[src/rtl/edge_detect_multi.sv]
// Multi-channel edge detector: per-channel synchroniser, 4-state Moore FSM,
// sticky pending flags and a saturating total event counter.
module edge_detect_multi #(
  parameter int N           = 8,
  parameter int SYNC_STAGES = 2,
  parameter int CNT_W       = 16
) (
  input  logic             clk,
  input  logic             reset,
  input  logic [N-1:0]     level,
  input  logic [2*N-1:0]   mode,
  input  logic [N-1:0]     clr,
  input  logic             cnt_clr,
  output logic [N-1:0]     tick,
  output logic [N-1:0]     pending,
  output logic             any_pending,
  output logic [CNT_W-1:0] edge_count
);

  typedef enum logic [1:0] {ZERO, RISE, ONE, FALL} state_t;

  // Six spare bits hold a popcount of up to 32 ticks without overflow.
  localparam int SW = CNT_W + 6;
  localparam logic [SW-1:0] CNT_MAX = SW'({CNT_W{1'b1}});

  logic [N-1:0] s;

  generate
    if (SYNC_STAGES == 0) begin : g_nosync
      assign s = level;
    end else begin : g_sync
      logic [N-1:0] sync_q [SYNC_STAGES];

      always_ff @(posedge clk) begin
        if (reset) begin
          for (int unsigned k = 0; k < SYNC_STAGES; k++) sync_q[k] <= '0;
        end else begin
          sync_q[0] <= level;
          for (int unsigned k = 1; k < SYNC_STAGES; k++) sync_q[k] <= sync_q[k-1];
        end
      end

      assign s = sync_q[SYNC_STAGES-1];
    end
  endgenerate

  function automatic state_t next_state(input state_t cur, input logic sv);
    state_t nxt;
    case (cur)
      ZERO:    nxt = sv ? RISE : ZERO;
      RISE:    nxt = sv ? ONE  : FALL;
      ONE:     nxt = sv ? ONE  : FALL;
      FALL:    nxt = sv ? RISE : ZERO;
      default: nxt = ZERO;
    endcase
    return nxt;
  endfunction

  state_t st [N];

  always_ff @(posedge clk) begin
    if (reset) begin
      for (int unsigned i = 0; i < N; i++) st[i] <= ZERO;
    end else begin
      for (int unsigned i = 0; i < N; i++) st[i] <= next_state(st[i], s[i]);
    end
  end

  // Mode gates the decode only, so a mode change never disturbs tracking.
  always_comb begin
    tick = '0;
    for (int unsigned i = 0; i < N; i++) begin
      tick[i] = ((st[i] == RISE) && mode[2*i]) || ((st[i] == FALL) && mode[2*i+1]);
    end
  end

  always_ff @(posedge clk) begin
    if (reset) pending <= '0;
    else       pending <= tick | (pending & ~clr);
  end

  assign any_pending = |pending;

  logic [SW-1:0] pc;
  logic [SW-1:0] sum;

  always_comb begin
    pc = '0;
    for (int unsigned i = 0; i < N; i++) pc = pc + SW'(tick[i]);
    sum = SW'(edge_count) + pc;
  end

  always_ff @(posedge clk) begin
    if (reset || cnt_clr)  edge_count <= '0;
    else if (sum > CNT_MAX) edge_count <= '1;
    else                    edge_count <= sum[CNT_W-1:0];
  end

endmodule

[config.mk]
export PLATFORM = asap7
export DESIGN_NAME = edge_detect_multi
export DESIGN_NICKNAME = d
export VERILOG_FILES = /design/src/rtl/edge_detect_multi.sv
export SDC_FILE = /design/constraint.sdc
export NUM_CORES = 1
export LEC_CHECK = 0
export ABC_AREA = 1
export CAP_MARGIN = 40
export CORE_UTILIZATION = 45
export CORNER = TC
export DETAILED_ROUTE_END_ITERATION = 7
export DONT_BUFFER_PORTS = 1
export PLACE_DENSITY = 0.7
export RECOVER_POWER = 50
export SETUP_SLACK_MARGIN = 10.0
export SLEW_MARGIN = 20
export SYNTH_ARGS = -nofsm -noshare
export SYNTH_HDL_FRONTEND = slang
export SYNTH_SLANG_ARGS = --single-unit
export TNS_END_PERCENT = 50
[constraint.sdc]
# times in ps, capacitances in fF
create_clock -name clk -period 1095 [get_ports clk]
set_input_delay 328.5 -clock clk [delete_from_list [all_inputs] [get_ports clk]]
set_output_delay 328.5 -clock clk [all_outputs]
set_load 2 [all_outputs]
Word-level counts from Yosys, hierarchy flattened
Memory sizes are Yosys's and may differ from the RTL's.
Cells that the tools add are included.

storage, ports and cells
  bits in registers = 24
  memory bits (writable) = 32
  output and inout port bits = 33
  logic and storage cells = 146
  memories = 2

cells by class
  add/subtract/negate cells = 8
  order comparisons = 1
  equality and inequality tests = 24
  mux-type cells = 46
  bitwise gates (word level) = 13
  reduce and logical (&&, ||, !) cells = 50

memory list
  memory         words  bits a word  read ports  clocked after memory_dff  write ports  RTL line  RTL
  g_sync.sync_q  2      8            2           0                         2            32        logic [N-1:0] sync_q [SYNC_STAGES];
  st             8      2            8           0                         8            59        state_t st [N];

operators by type and width
  kind                                                                               count
  2-bit == test, second input constant                                               16
  2-bit two-way mux                                                                  16
  2-bit case mux with 2 select lines                                                 8
  2-bit OR reduction                                                                 16
  1-bit two-way mux                                                                  19
  16-bit by 8-bit adder with 17-bit output                                           1
  17-bit by 16-bit greater-than comparator with 1-bit output, second input constant  1
  2-bit by 1-bit == test with 1-bit output, second input constant                    8
  1-bit logical AND                                                                  16
  2-bit logical NOT                                                                  8
  16-bit two-way mux                                                                 1
  8-bit two-way mux                                                                  2
  1-bit OR                                                                           10
  1-bit logical OR                                                                   9
  7-bit by 1-bit adder with 8-bit output                                             1
  8-bit AND                                                                          1
  8-bit NOT                                                                          1
  8-bit OR                                                                           1
  8-bit OR reduction                                                                 1
  6-bit by 1-bit adder with 7-bit output                                             1
  5-bit by 1-bit adder with 6-bit output                                             1
  4-bit by 1-bit adder with 5-bit output                                             1
  3-bit by 1-bit adder with 4-bit output                                             1
  2-bit by 1-bit adder with 3-bit output                                             1
  1-bit by 1-bit adder with 2-bit output                                             1

Longest topological paths before layout
Gate-level depths: netlist of the first run.
An unclocked memory read counts as a cell.

  depth in word-level cells = 14
  gate-level depth with buffers = 16
  gate-level depth less buffers = 16

Least setup slack after synthesis of the first run
No wires, ideal clock.

  path kind = input-to-reg
  from = input port mode[2]
  to = register edge_count[8]
  library setup time = 21.5 ps
  arrival = 872.6 ps
  required time = 1073.5 ps
  path slack = 200.9 ps
  cell stages on the path = 14
  path buffers = 0
  path through = AND3x1 > AO21x1 > FAx1 > FAx1 > FAx1 > INVx1 > FAx1 > FAx1 > OA21x2 > AOI21x1 > INVx2 > NAND2x1 > XOR2x1 > AOI21x1

on the way
  word-level cells in the longest chain between the ends = 12

ends and longest elaborated chain
  what                                                        RTL line  RTL
  start: declaration                                          11        input logic [2*N-1:0] mode,
  1-bit logical AND *                                         73        tick[i] = ((st[i] == RISE) && mode[2*i]) || ((st[i] == FALL) && mode[2*i+1]);
  1-bit logical OR *                                          73
  via tick[1]                                                 14        output logic [N-1:0] tick,
  1-bit by 1-bit adder with 2-bit output *                    89        for (int unsigned i = 0; i < N; i++) pc = pc + SW'(tick[i]);
  2-bit by 1-bit adder with 3-bit output *                    89
  3-bit by 1-bit adder with 4-bit output *                    89
  4-bit by 1-bit adder with 5-bit output *                    89
  5-bit by 1-bit adder with 6-bit output *                    89
  6-bit by 1-bit adder with 7-bit output *                    89
  7-bit by 1-bit adder with 8-bit output *                    89
  16-bit by 8-bit adder with 17-bit output *                  90        sum = SW'(edge_count) + pc;
  17-bit by 16-bit greater-than comparator with 1-bit output  95        else if (sum > CNT_MAX) edge_count <= '1;
  16-bit two-way mux *                                        95
  end signal: assignment                                      96        else edge_count <= sum[CNT_W-1:0];
  end: declaration                                            17        output logic [CNT_W-1:0] edge_count

The timed path passes the listed nets; every way through them passes the cells marked *.
A chain may end at the register's enable or synchronous reset.

Worst setup path after layout of the first run
Ends and elaborated chain as after synthesis.

==> summary.txt, run 1 <==
Outcome
  • Status: completed

Setup path
  • Reg2reg end: edge_count[8]$_SDFF_PP0_
  • R2R depth: 15
  • WS Path Type: in2reg
  • CP required: 1138 ps
  • CP Capture Type: register
  • Most Frequent Cell on Critical Path: FAx1
  • CP Cell Sequence: AND3x1 -> AO21x1 -> FAx1 -> FAx1 -> FAx1 -> INVx1 -> FAx1 -> FAx1 -> OA21x2 -> AOI21x1 -> INVx2 -> NAND2x1 -> XOR2x1 -> AOI21x1
  • Arr. time, crit path: 920 ps
  • Reg2Reg Setup Slack: around 400 ps
  • Worst path max stage delay: 101 ps
  • Critical path fanouts, max: 4
  • Worst r2r src: st[0][2]$_SDFF_PP0_
  • Slowest CP cell: FAx1
  • CP Launch Type: input port

Global routing
  • Vias in the first global route: ~2.2k
  • Total global-route track usage: 0.0618
  • First-pass GRT wire length: roughly 1.0 mm
  • Largest net degree at the start of global routing: 27
  • GR Overflow Total: 0

Pwr
  • Switch Pwr: 0.0000645 W
  • Internal: approximately 0.00011 W
  • Pwr Density: 4140 nW/um^2
  • Reg power frac: 0.487
  • Peak supply drop: 0.00116 V
  • Net Sw Frac: 0.365
  • Clock power share: 0.148
  • Combinational power share: 0.364
  • Leak pwr: 35.3 nW
  • Power Total: ~0.00018 W

Yosys
  • Syn_area_per_cell: 0.131 um^2
  • Mapped Nets: between 300 and 400
  • Mapped Area: 40.5 um^2
  • Sequential area share after synthesis: 0.404
  • Number of distinct library cells after synthesis: 25
  • Synth area leaders: DFFHQNx1 (40%), NOR2x1 (10%), AOI21x1 (9.8%), OA21x2 (5.5%), INVx1 (4.9%)
  • Yosys warning count: 1
  • Top cell type's share of synthesized area: 0.404
  • Dominant cell type by area after synthesis: DFFHQNx1
  • Main synth FF type: DFFHQNx1
  • Asr flop ratio synth: 0
  • Yosys reg bits: 56
  • Post-Syn Instances: around 310

Finish
  • Synth-to-layout area growth: 5.55%
  • Layout net count: 350
  • Share of cells above drive strength 1: 0.212
  • Ant. Diodes: 0

CTS
  • Setup Fix Bufs, Post-CTS: 0
  • Clk pin slew, worst setup/hold paths: around 52 ps
  • Number of CTS-inserted buffers: 5
  • CTS tree: built
  • Clk buf depth: 2
  • Htree depth: 2
  • Sink Count: 56
  • Worst-Skew Late Latency: ~60 ps
  • CTS Hold Bufs: 0
  • Post-CTS sizing: 0
  • Clk root buf: BUFx2

Timing
  • Setup Viol. Count Final: 0
  • Slew Limit Fails: 0
  • Minimum clock period: approximately 880 ps
  • Final Skew: between 7 and 8 ps
  • Crit share post-route: 0.802
  • Fmax: between 1000 and 1500 MHz
  • Setup TNS: 0 ps
  • Slew margin rel.: 0.529
  • Fin. Hold Viols: 0
  • RSZ-0062 raised after global routing: false
  • Slew of the pin with the lowest slew margin: ~150 ps

Floorplanning
  • Die Y: ~11 um
  • Initial Util: 0.466
  • Die area: about 130 um^2
  • Total core area: around 87 um^2
  • Ports: 68
  • Die Width: approximately 11 um
  • Row count: 34

Placed design
  • Gpl congestion: 0.555
  • Port bufs: 0
  • Hpwl dp: between 500 and 600 um

Drt
  • Routed WL per cell: about 1.7 um
  • DRT Wirelength: about 660 um
  • Vias per std cell: about 6.2
  • Number of routed nets with antenna violations: 0
  • DR vias: around 2.4k
  • 1st-pass router iterations: 3
  • Initial DRC Count: 27
  • Residual DRC: 0

Job
  • Max_cap viols: 0

Min path
  • WHS Path Cells: 1
  • Min-delay src: g_sync.sync_q[0][6]$_SDFF_PP0_
  • Worst Hold Class: reg2reg
  • Hold Path Sink: g_sync.sync_q[0][14]$_SDFF_PP0_
[synthesized netlist by cell type (all sizes together), types with 2 or more instances]
library cell and count:
OA21 22, AO21 10, OR4 2, NOR2 51
OAI21 9, DFFHQN 56, XNOR2 9, INV 48
NAND2 18, BUF 5, AND2 11, AND4 2
FA 5, XOR2 10, AOI21 34, AND3 12
[power by group through the flow]
| stage | Combinational (W) | Sequential (W) | Clock (W) |
|---|---|---|---|
| 5_1_grt | 0.0000674 | 0.0000871 | 0.0000283 |
| 3_5_place_dp | 0.0000645 | 0.0000893 | 0 |
| 3_3_place_gp | 0.0000639 | 0.0000891 | 0 |
| 4_1_cts | 0.0000648 | 0.0000863 | 0.0000271 |
| 6_report | 0.0000644 | 0.0000862 | 0.0000262 |
| 2_1_floorplan | 0.0000604 | 0.0000883 | 0 |
[registers in the layout (all words and copies together), names as in the netlist]
name,cells
edge_count,16
g_sync.sync_q,16
pending,8
st,16
[through the flow]
step	std cells	hold WS [ps]	instance area [um^2]	utilization	worst slack (ps)
floorplan	308	48.9	40.5	-	201
global placement	371	47.9	42.1	0.485	175
detailed placement	371	48.1	42.1	0.485	159
CTS	379	40.6	42.7	0.492	222
global route	379	43.7	42.7	0.492	192
finish	379	39.4	42.7	0.492	217
[worst max-delay path, delay by kind of cell]
kind,cells,cell delay (ps)
simple gates,2,29
xor+xnor,1,28
fa+ha+maj,5,386
compound gates,4,111
buf+inv,2,34
[area by class of cell]
class / instances / area [um^2]
multi-input combinational: 199 / 21.6
inverter: 48 / 2.19
tap: 68 / 1.98
fill: 449 / 44.0
sequential: 56 / 16.3
clock buffer: 6 / 0.437
clock inverter: 2 / 0.190
[how the worst max path moves through the flow]
stage | start | to | slack, ps | cells after the start
final | mode[2] | edge_count[8]$_SDFF_PP0_ | 217 | 14
after global placement | mode[2] | edge_count[0]$_SDFF_PP0_ | 175 | 13
after detailed placement | mode[2] | edge_count[2]$_SDFF_PP0_ | 159 | 12
after CTS | mode[2] | edge_count[0]$_SDFF_PP0_ | 222 | 13
after floorplan | mode[2] | edge_count[8]$_SDFF_PP0_ | 201 | 14
after global routing | mode[2] | edge_count[0]$_SDFF_PP0_ | 192 | 13
[logic make-up after synthesis]
family          Yosys count  synth area share
simple gates            100             0.231
compound gates           75             0.201
flops                    56             0.404
buf+inv                  53            0.0631
xor+xnor                 19            0.0760
fa+ha+maj                 5            0.0252
[layer usage]
layer | wire length (um) | track usage | vias up
M1 | - | - | 962
M2 | 271 | 0.143 | 1238
M3 | 267 | 0.104 | 124
M4 | 79 | 0.0319 | 39
M5 | 40 | 0.0280 | 0
M6 | 0 | 0 | 0
M7 | 0 | 0 | -
[cells in the final DEF (no fill, tap or decap), types with 2 or more instances in the layout]
cell type and n:
NOR2x1 48, AO21x1 10, OR4x1 2, XOR2x2 8, NAND2x1 17, AND4x1 2
XOR2x1 2, INVx2 2, AND3x1 12, AOI21x1 34, INVx1 45, FAx1 5
DFFHQNx1 56, NOR2x2 3, AND2x2 11, BUFx2 6, XNOR2x2 9, OAI21x1 9
OA21x2 22
No activity file was read; power rests on OpenSTA's default activity.
==> run 2, diff against run 1 <==
PLACE_DENSITY = 0.72   (was 0.7)
clock period = 780 ps   (was 1095 ps; I/O delays follow)
==> summary.txt, run 2 (same netlist as run 1, synthesis figures left out) <==
Outcome
  • Status: completed

Placed design
  • Port bufs: 0 (unchanged)
  • Placed insts: 374 (+0.81%)
  • Hpwl dp: 553 um (+2.4%)
  • Placed Area: 42.4 um^2 (+0.73%)
  • Gpl congestion: 0.572 (+3.0%)
  • Pre-CTS setup slack: -37.7 ps (-197 ps)

CTS
  • Sink Count: 56 (unchanged)
  • Number of CTS-inserted buffers: 5 (unchanged)
  • Clk pin slew, worst setup/hold paths: 55 ps (+3 ps)
  • Htree depth: 2 (unchanged)
  • Clk buf depth: 2 (unchanged)
  • CTS tree: built
  • Clk root buf: BUFx2
  • Worst-Skew Late Latency: 63 ps (+2 ps)

Floorplanning
  • Total core area: 86.8 um^2 (unchanged)
  • Row count: 34 (unchanged)
  • Ports: 68 (unchanged)
  • Die Y: 11.5 um (unchanged)
  • Initial Util: 0.466 (unchanged)
  • Die Width: 11.5 um (unchanged)
  • Die area: 132 um^2 (unchanged)

Setup path
  • WS Path Type: in2reg
  • Worst path max stage delay: 97 ps (-4 ps)
  • Slowest CP cell: FAx1
  • Worst path bufs/invs: 2 (unchanged)
  • Crit-path leading delay family: adder cells
  • CP Cell Sequence: AND3x1 -> AO21x2 -> FAx1 -> FAx1 -> FAx1 -> INVx1 -> FAx1 -> FAx1 -> OA21x2 -> AOI21x1 -> NOR3x2 -> INVx5 -> AOI21x1
  • CP Capture Type: register
  • Critical path fanouts, max: 8 (+4)
  • Most Frequent Cell on Critical Path: FAx1
  • CP required: 824 ps (-313 ps)
  • CP Launch Type: input port
  • Arr. time, crit path: 760 ps (-160 ps)

Drt
  • Initial DRC Count: 40 (+48%)
  • 1st-pass router iterations: 4 (+1)
  • Residual DRC: 0 (unchanged)
  • DR vias: 2393 (+1.3%)
  • DRT Wirelength: 677 um (+2.9%)
  • Vias per std cell: 6.23 (about the same)
  • Number of routed nets with antenna violations: 0 (unchanged)
  • Routed M3 length: 280 um (+4.9%)
  • DR WL M4: 69 um (-13%)
  • Routed WL per cell: 1.76 um (+1.5%)
  • M2 Routed Length: 276 um (+1.8%)

Finish
  • Area taken by multi-input logic gates: 21.6 um^2 (+0.20%)
  • FILL cells: 453 (+0.89%)
  • Final design utilization: 0.505 (+0.0126)
  • Final non-filler cell total: 384 (+1.3%)
  • Most frequent cells in the layout: DFFHQNx1 (56), NOR2x1 (48), INVx1 (45)
  • Commonest non-fill, non-tap cell in the layout: DFFHQNx1
  • Post-route cell area: 43.8 um^2 (+2.6%)
  • Synth-to-layout area growth: 8.25%
  • Register area: 16.3 um^2 (unchanged)
  • Share of cells above drive strength 1: 0.234 (+0.0220)
  • Layout net count: 355 (+1.4%)
  • Largest registers: edge_count (16), g_sync.sync_q (16), st (16)
  • Ant. Diodes: 0 (unchanged)

Timing
  • Fmax: 1400 MHz
  • Setup Viol. Count Final: 0 (unchanged)
  • Slew margin rel.: 0.526 (-0.00305)
  • Slew of the pin with the lowest slew margin: 152 ps (+0.976 ps)
  • Minimum clock period: just over 700 ps
  • Fin. Hold Viols: 0 (unchanged)
  • Crit share post-route: 0.918
  • Slew Limit Fails: 0 (unchanged)
  • Fin worst setup slack: 63.9 ps (-153 ps)
  • RSZ-0062 raised after global routing: false
  • Final Skew: 6.99 ps (-0.450 ps)

Global routing
  • First-pass GRT wire length: 1.09 mm (+4.4%)
  • Total global-route track usage: 0.0640 (+0.00217)
  • Largest net degree at the start of global routing: 27 (unchanged)
  • Vias in the first global route: 2332 (+7.1%)
  • GR Overflow Total: 0 (unchanged)

Pwr
  • Leak pwr: 37.0 nW (+4.9%)
  • Pwr Density: 6090 nW/um^2 (+47%)
  • Power Total: 0.000267 W (+51%)
  • Peak supply drop: 0.00181 V (+56%)

Job
  • Max_cap viols: 0 (unchanged)

Min path
  • Worst Hold Class: reg2reg
run 2: cell types whose count changed in the layout (fill, tap and decap cells not counted), sizes merged:
cell     before  now
BUF           6   11
CKINVDC       0    1
INV          50   49
run 2: layout make-up:
| cell class | instances | share of cell area |
|---|---|---|
| timing repair buffer | 5 | 0.00999 |
| clock buffer | 6 | 0.0183 |
| multi-input combinational | 199 | 0.494 |
| tap | 68 | 0.0453 |
| clock inverter | 2 | 0.00999 |
| inverter | 48 | 0.0499 |
| sequential | 56 | 0.373 |
run 2: routing by layer:
metal / GRT usage / share of wire / up-vias
M5: 0.0339 / 0.074 / 0
M6: 0 / 0 / 0
M4: 0.0316 / 0.10 / 39
M7: 0 / 0 / -
M2: 0.144 / 0.41 / 1258
M1: - / - / 971
M3: 0.108 / 0.41 / 125
run 2: timing repair:
action,in CTS,in global routing
setup buffers,0,2
endpoints found under the setup margin,0,15
hold buffers,0,0
gates resized for setup,0,0
run 2: through the flow:
stage	TNS (ps)	hold WS, ps
after floorplan	-84.3	48.9
after global placement	-401	48.1
after detailed placement	-546	48.2
after CTS	0	43.3
after global routing	0	45.0
final	0	41.3
run 2: worst reg2reg max path, stage by stage, from the launching register on:
cell and delay, ps:
DFFHQNx1 72, INVx1 12, AND3x1 16, AO21x2 30, FAx1 92, FAx1 97
FAx1 53, INVx1 20, FAx1 36, FAx1 55, OA21x2 34, AOI21x1 25
NOR3x2 38, INVx5 20, AOI21x1 15
run 2: report_power, final:
| part | total [W] | switching, W | internal [W] |
|---|---|---|---|
| clock | 0.0000513 | 0.0000299 | 0.0000214 |
| combinational | 0.0000940 | 0.0000506 | 0.0000434 |
| sequential | 0.000121 | 0.0000135 | 0.000108 |
run 2: final timing paths:
kind	to	slack (ps)	cells after the start	startpoint
worst max register to register	edge_count[0]$_SDFF_PP0_	150	14	st[0][2]$_SDFF_PP0_
worst max-delay path	edge_count[0]$_SDFF_PP0_	64	13	mode[2]
worst min register to register	g_sync.sync_q[0][14]$_SDFF_PP0_	41	1	g_sync.sync_q[0][6]$_SDFF_PP0_
worst min-delay path	g_sync.sync_q[0][14]$_SDFF_PP0_	41	1	g_sync.sync_q[0][6]$_SDFF_PP0_
==> run 3, diff against run 2 <==
CORE_MARGIN = 1.2   (was not set)
MAX_ROUTING_LAYER = M5   (was not set)
==> summary.txt, run 3 (same netlist as run 1, synthesis figures left out) <==
Outcome
  • Status: completed

Finish
  • Final design utilization: 0.508 (+0.00290)
  • Layout net count: 355 (unchanged)
  • Ant. Diodes: 0 (unchanged)
  • Share of cells above drive strength 1: 0.234 (unchanged)
  • Synth-to-layout area growth: 8.25% (unchanged)
  • Register area: 16.3 um^2 (unchanged)
  • FILL cells: 447 (-1.3%)
  • Post-route cell area: 43.8 um^2 (unchanged)
  • Largest registers: edge_count (16), g_sync.sync_q (16), st (16)
  • Commonest non-fill, non-tap cell in the layout: DFFHQNx1
  • Area taken by multi-input logic gates: 21.6 um^2 (unchanged)
  • Most frequent cells in the layout: DFFHQNx1 (56), NOR2x1 (48), INVx1 (45)

CTS
  • Clk root buf: BUFx2
  • Sink Count: 56 (unchanged)
  • CTS tree: built
  • Setup Fix Bufs, Post-CTS: 0 (unchanged)
  • Worst-Skew Late Latency: 64 ps (about the same)
  • Htree depth: 2 (unchanged)
  • Clk buf depth: 2 (unchanged)
  • CTS Hold Bufs: 0 (unchanged)
  • Number of CTS-inserted buffers: 5 (unchanged)
  • Clk pin slew, worst setup/hold paths: 56 ps (about the same)
  • Post-CTS sizing: 0 (unchanged)

Timing
  • Setup Viol. Count Final: 0 (unchanged)
  • Slew of the pin with the lowest slew margin: 152 ps (+0.602 ps)
  • Fin. Hold Viols: 0 (unchanged)
  • Minimum clock period: 738 ps (+22.1 ps)
  • Slew margin rel.: 0.524 (-0.00188)
  • Crit share post-route: 0.946 (+0.0283)
  • Final Skew: 9.33 ps (+2.34 ps)
  • Fmax: 1350 MHz (-3.0%)
  • Slew Limit Fails: 0 (unchanged)
  • RSZ-0062 raised after global routing: false

Pwr
  • Pwr Density: 6050 nW/um^2 (-0.66%)
  • Peak supply drop: 0.00170 V (-6.1%)
  • Power Total: 0.000265 W (-0.66%)
  • Leak pwr: 37.0 nW (about the same)

Setup path
  • CP Capture Type: register
  • Critical path fanouts, max: 4 (-4)
  • CP required: 823 ps (-2 ps)
  • Arr. time, crit path: 781 ps (+20 ps)
  • Worst path max stage delay: 95 ps (-2 ps)
  • CP Cell Sequence: AND3x1 -> AO21x2 -> FAx1 -> FAx1 -> FAx1 -> INVx1 -> FAx1 -> FAx1 -> BUFx3 -> NAND2x1 -> AOI21x1 -> NAND2x1 -> NOR2x1 -> OAI21x1 -> AOI21x1
  • Crit-path leading delay family: adder cells
  • Slowest CP cell: FAx1
  • CP Launch Type: input port
  • Worst path bufs/invs: 2 (unchanged)
  • Most Frequent Cell on Critical Path: FAx1
  • WS Path Type: in2reg

Global routing
  • Vias in the first global route: 2350 (+0.77%)
  • Total global-route track usage: 0.0784 (+0.0145)
  • First-pass GRT wire length: 1.07 mm (-1.9%)
  • GR Overflow Total: 0 (unchanged)
  • Largest net degree at the start of global routing: 27 (unchanged)

Floorplanning
  • Total core area: 86.3 um^2 (-0.57%)
  • Die Width: 11.9 um (+3.5%)
  • Die area: 141 um^2 (+7.1%)
  • Row count: 34 (unchanged)
  • Ports: 68 (unchanged)
  • Initial Util: 0.469 (+0.00268)
  • Die Y: 11.9 um (+3.5%)

Drt
  • Residual DRC: 0 (unchanged)
  • 1st-pass router iterations: 4 (unchanged)
  • Initial DRC Count: 45 (+13%)
  • Number of routed nets with antenna violations: 0 (unchanged)
  • Vias per std cell: 6.05 (-2.8%)
  • Routed WL per cell: 1.73 um (-1.9%)
  • DR vias: 2325 (-2.8%)
  • DRT Wirelength: 664 um (-1.9%)

Placed design
  • Hpwl dp: 556 um (+0.58%)
  • Gpl congestion: 0.618 (+8.1%)
  • Placed Area: 42.6 um^2 (+0.41%)
  • Port bufs: 0 (unchanged)

Job
  • Max_cap viols: 0 (unchanged)

Min path
  • Worst Hold Class: reg2reg
==> run 3: cell counts in the layout (fill, tap and decap cells not counted) <==
No cell type changed its count.
==> run 3: report_power, final <==
group / switching, W / internal (W) / total, W
clock: 0.0000300 / 0.0000214 / 0.0000514
combinational: 0.0000491 / 0.0000433 / 0.0000924
sequential: 0.0000132 / 0.000108 / 0.000121
total: 0.0000924 / 0.000172 / 0.000265
==> run 3: layout make-up <==
type	count	share of cell area
clock buffer	6	0.0183
clock inverter	2	0.00999
inverter	48	0.0499
multi-input combinational	199	0.494
sequential	56	0.373
tap	68	0.0453
timing repair buffer	5	0.00999
==> run 3: routing by layer <==
metal,vias up,wire length [um],GRT usage
M1,971,-,-
M2,1188,231,0.119
M3,118,286,0.112
M4,48,84,0.0311
M5,0,63,0.0363
M6,0,0,-
M7,-,0,-
==> run 3: worst reg2reg max path, delay by kind of cell, from the launching register on <==
family	cells	stage delay (ps)
DFF	1	72
and+or+nand+nor	4	75
adders and majority gates	5	344
buffers and inverters	3	61
AOI/OAI and AO/OA	4	80
==> run 3: path summary, 6_finish.rpt <==
| path | slack (ps) | start | to | cells after the start |
|---|---|---|---|---|
| hold reg to reg | 43 | g_sync.sync_q[0][3]$_SDFF_PP0_ | g_sync.sync_q[0][11]$_SDFF_PP0_ | 1 |
| setup reg to reg | 128 | st[0][0]$_SDFF_PP0_ | edge_count[14]$_SDFF_PP0_ | 16 |
| setup / recovery | 42 | mode[2] | edge_count[14]$_SDFF_PP0_ | 15 |
| hold / removal | 43 | g_sync.sync_q[0][3]$_SDFF_PP0_ | g_sync.sync_q[0][11]$_SDFF_PP0_ | 1 |
==> run 3: metrics by stage <==
stage | hold slack, ps | setup TNS [ps] | std cells | setup WS, ps
2_1_floorplan | 48.9 | -84.3 | 308 | -11.0
3_3_place_gp | 48.3 | -132 | 376 | -12.6
3_5_place_dp | 48.1 | -221 | 376 | -21.3
4_1_cts | 42.0 | 0 | 384 | 38.5
5_1_grt | 47.9 | 0 | 384 | 15.2
6_report | 42.9 | 0 | 384 | 41.8
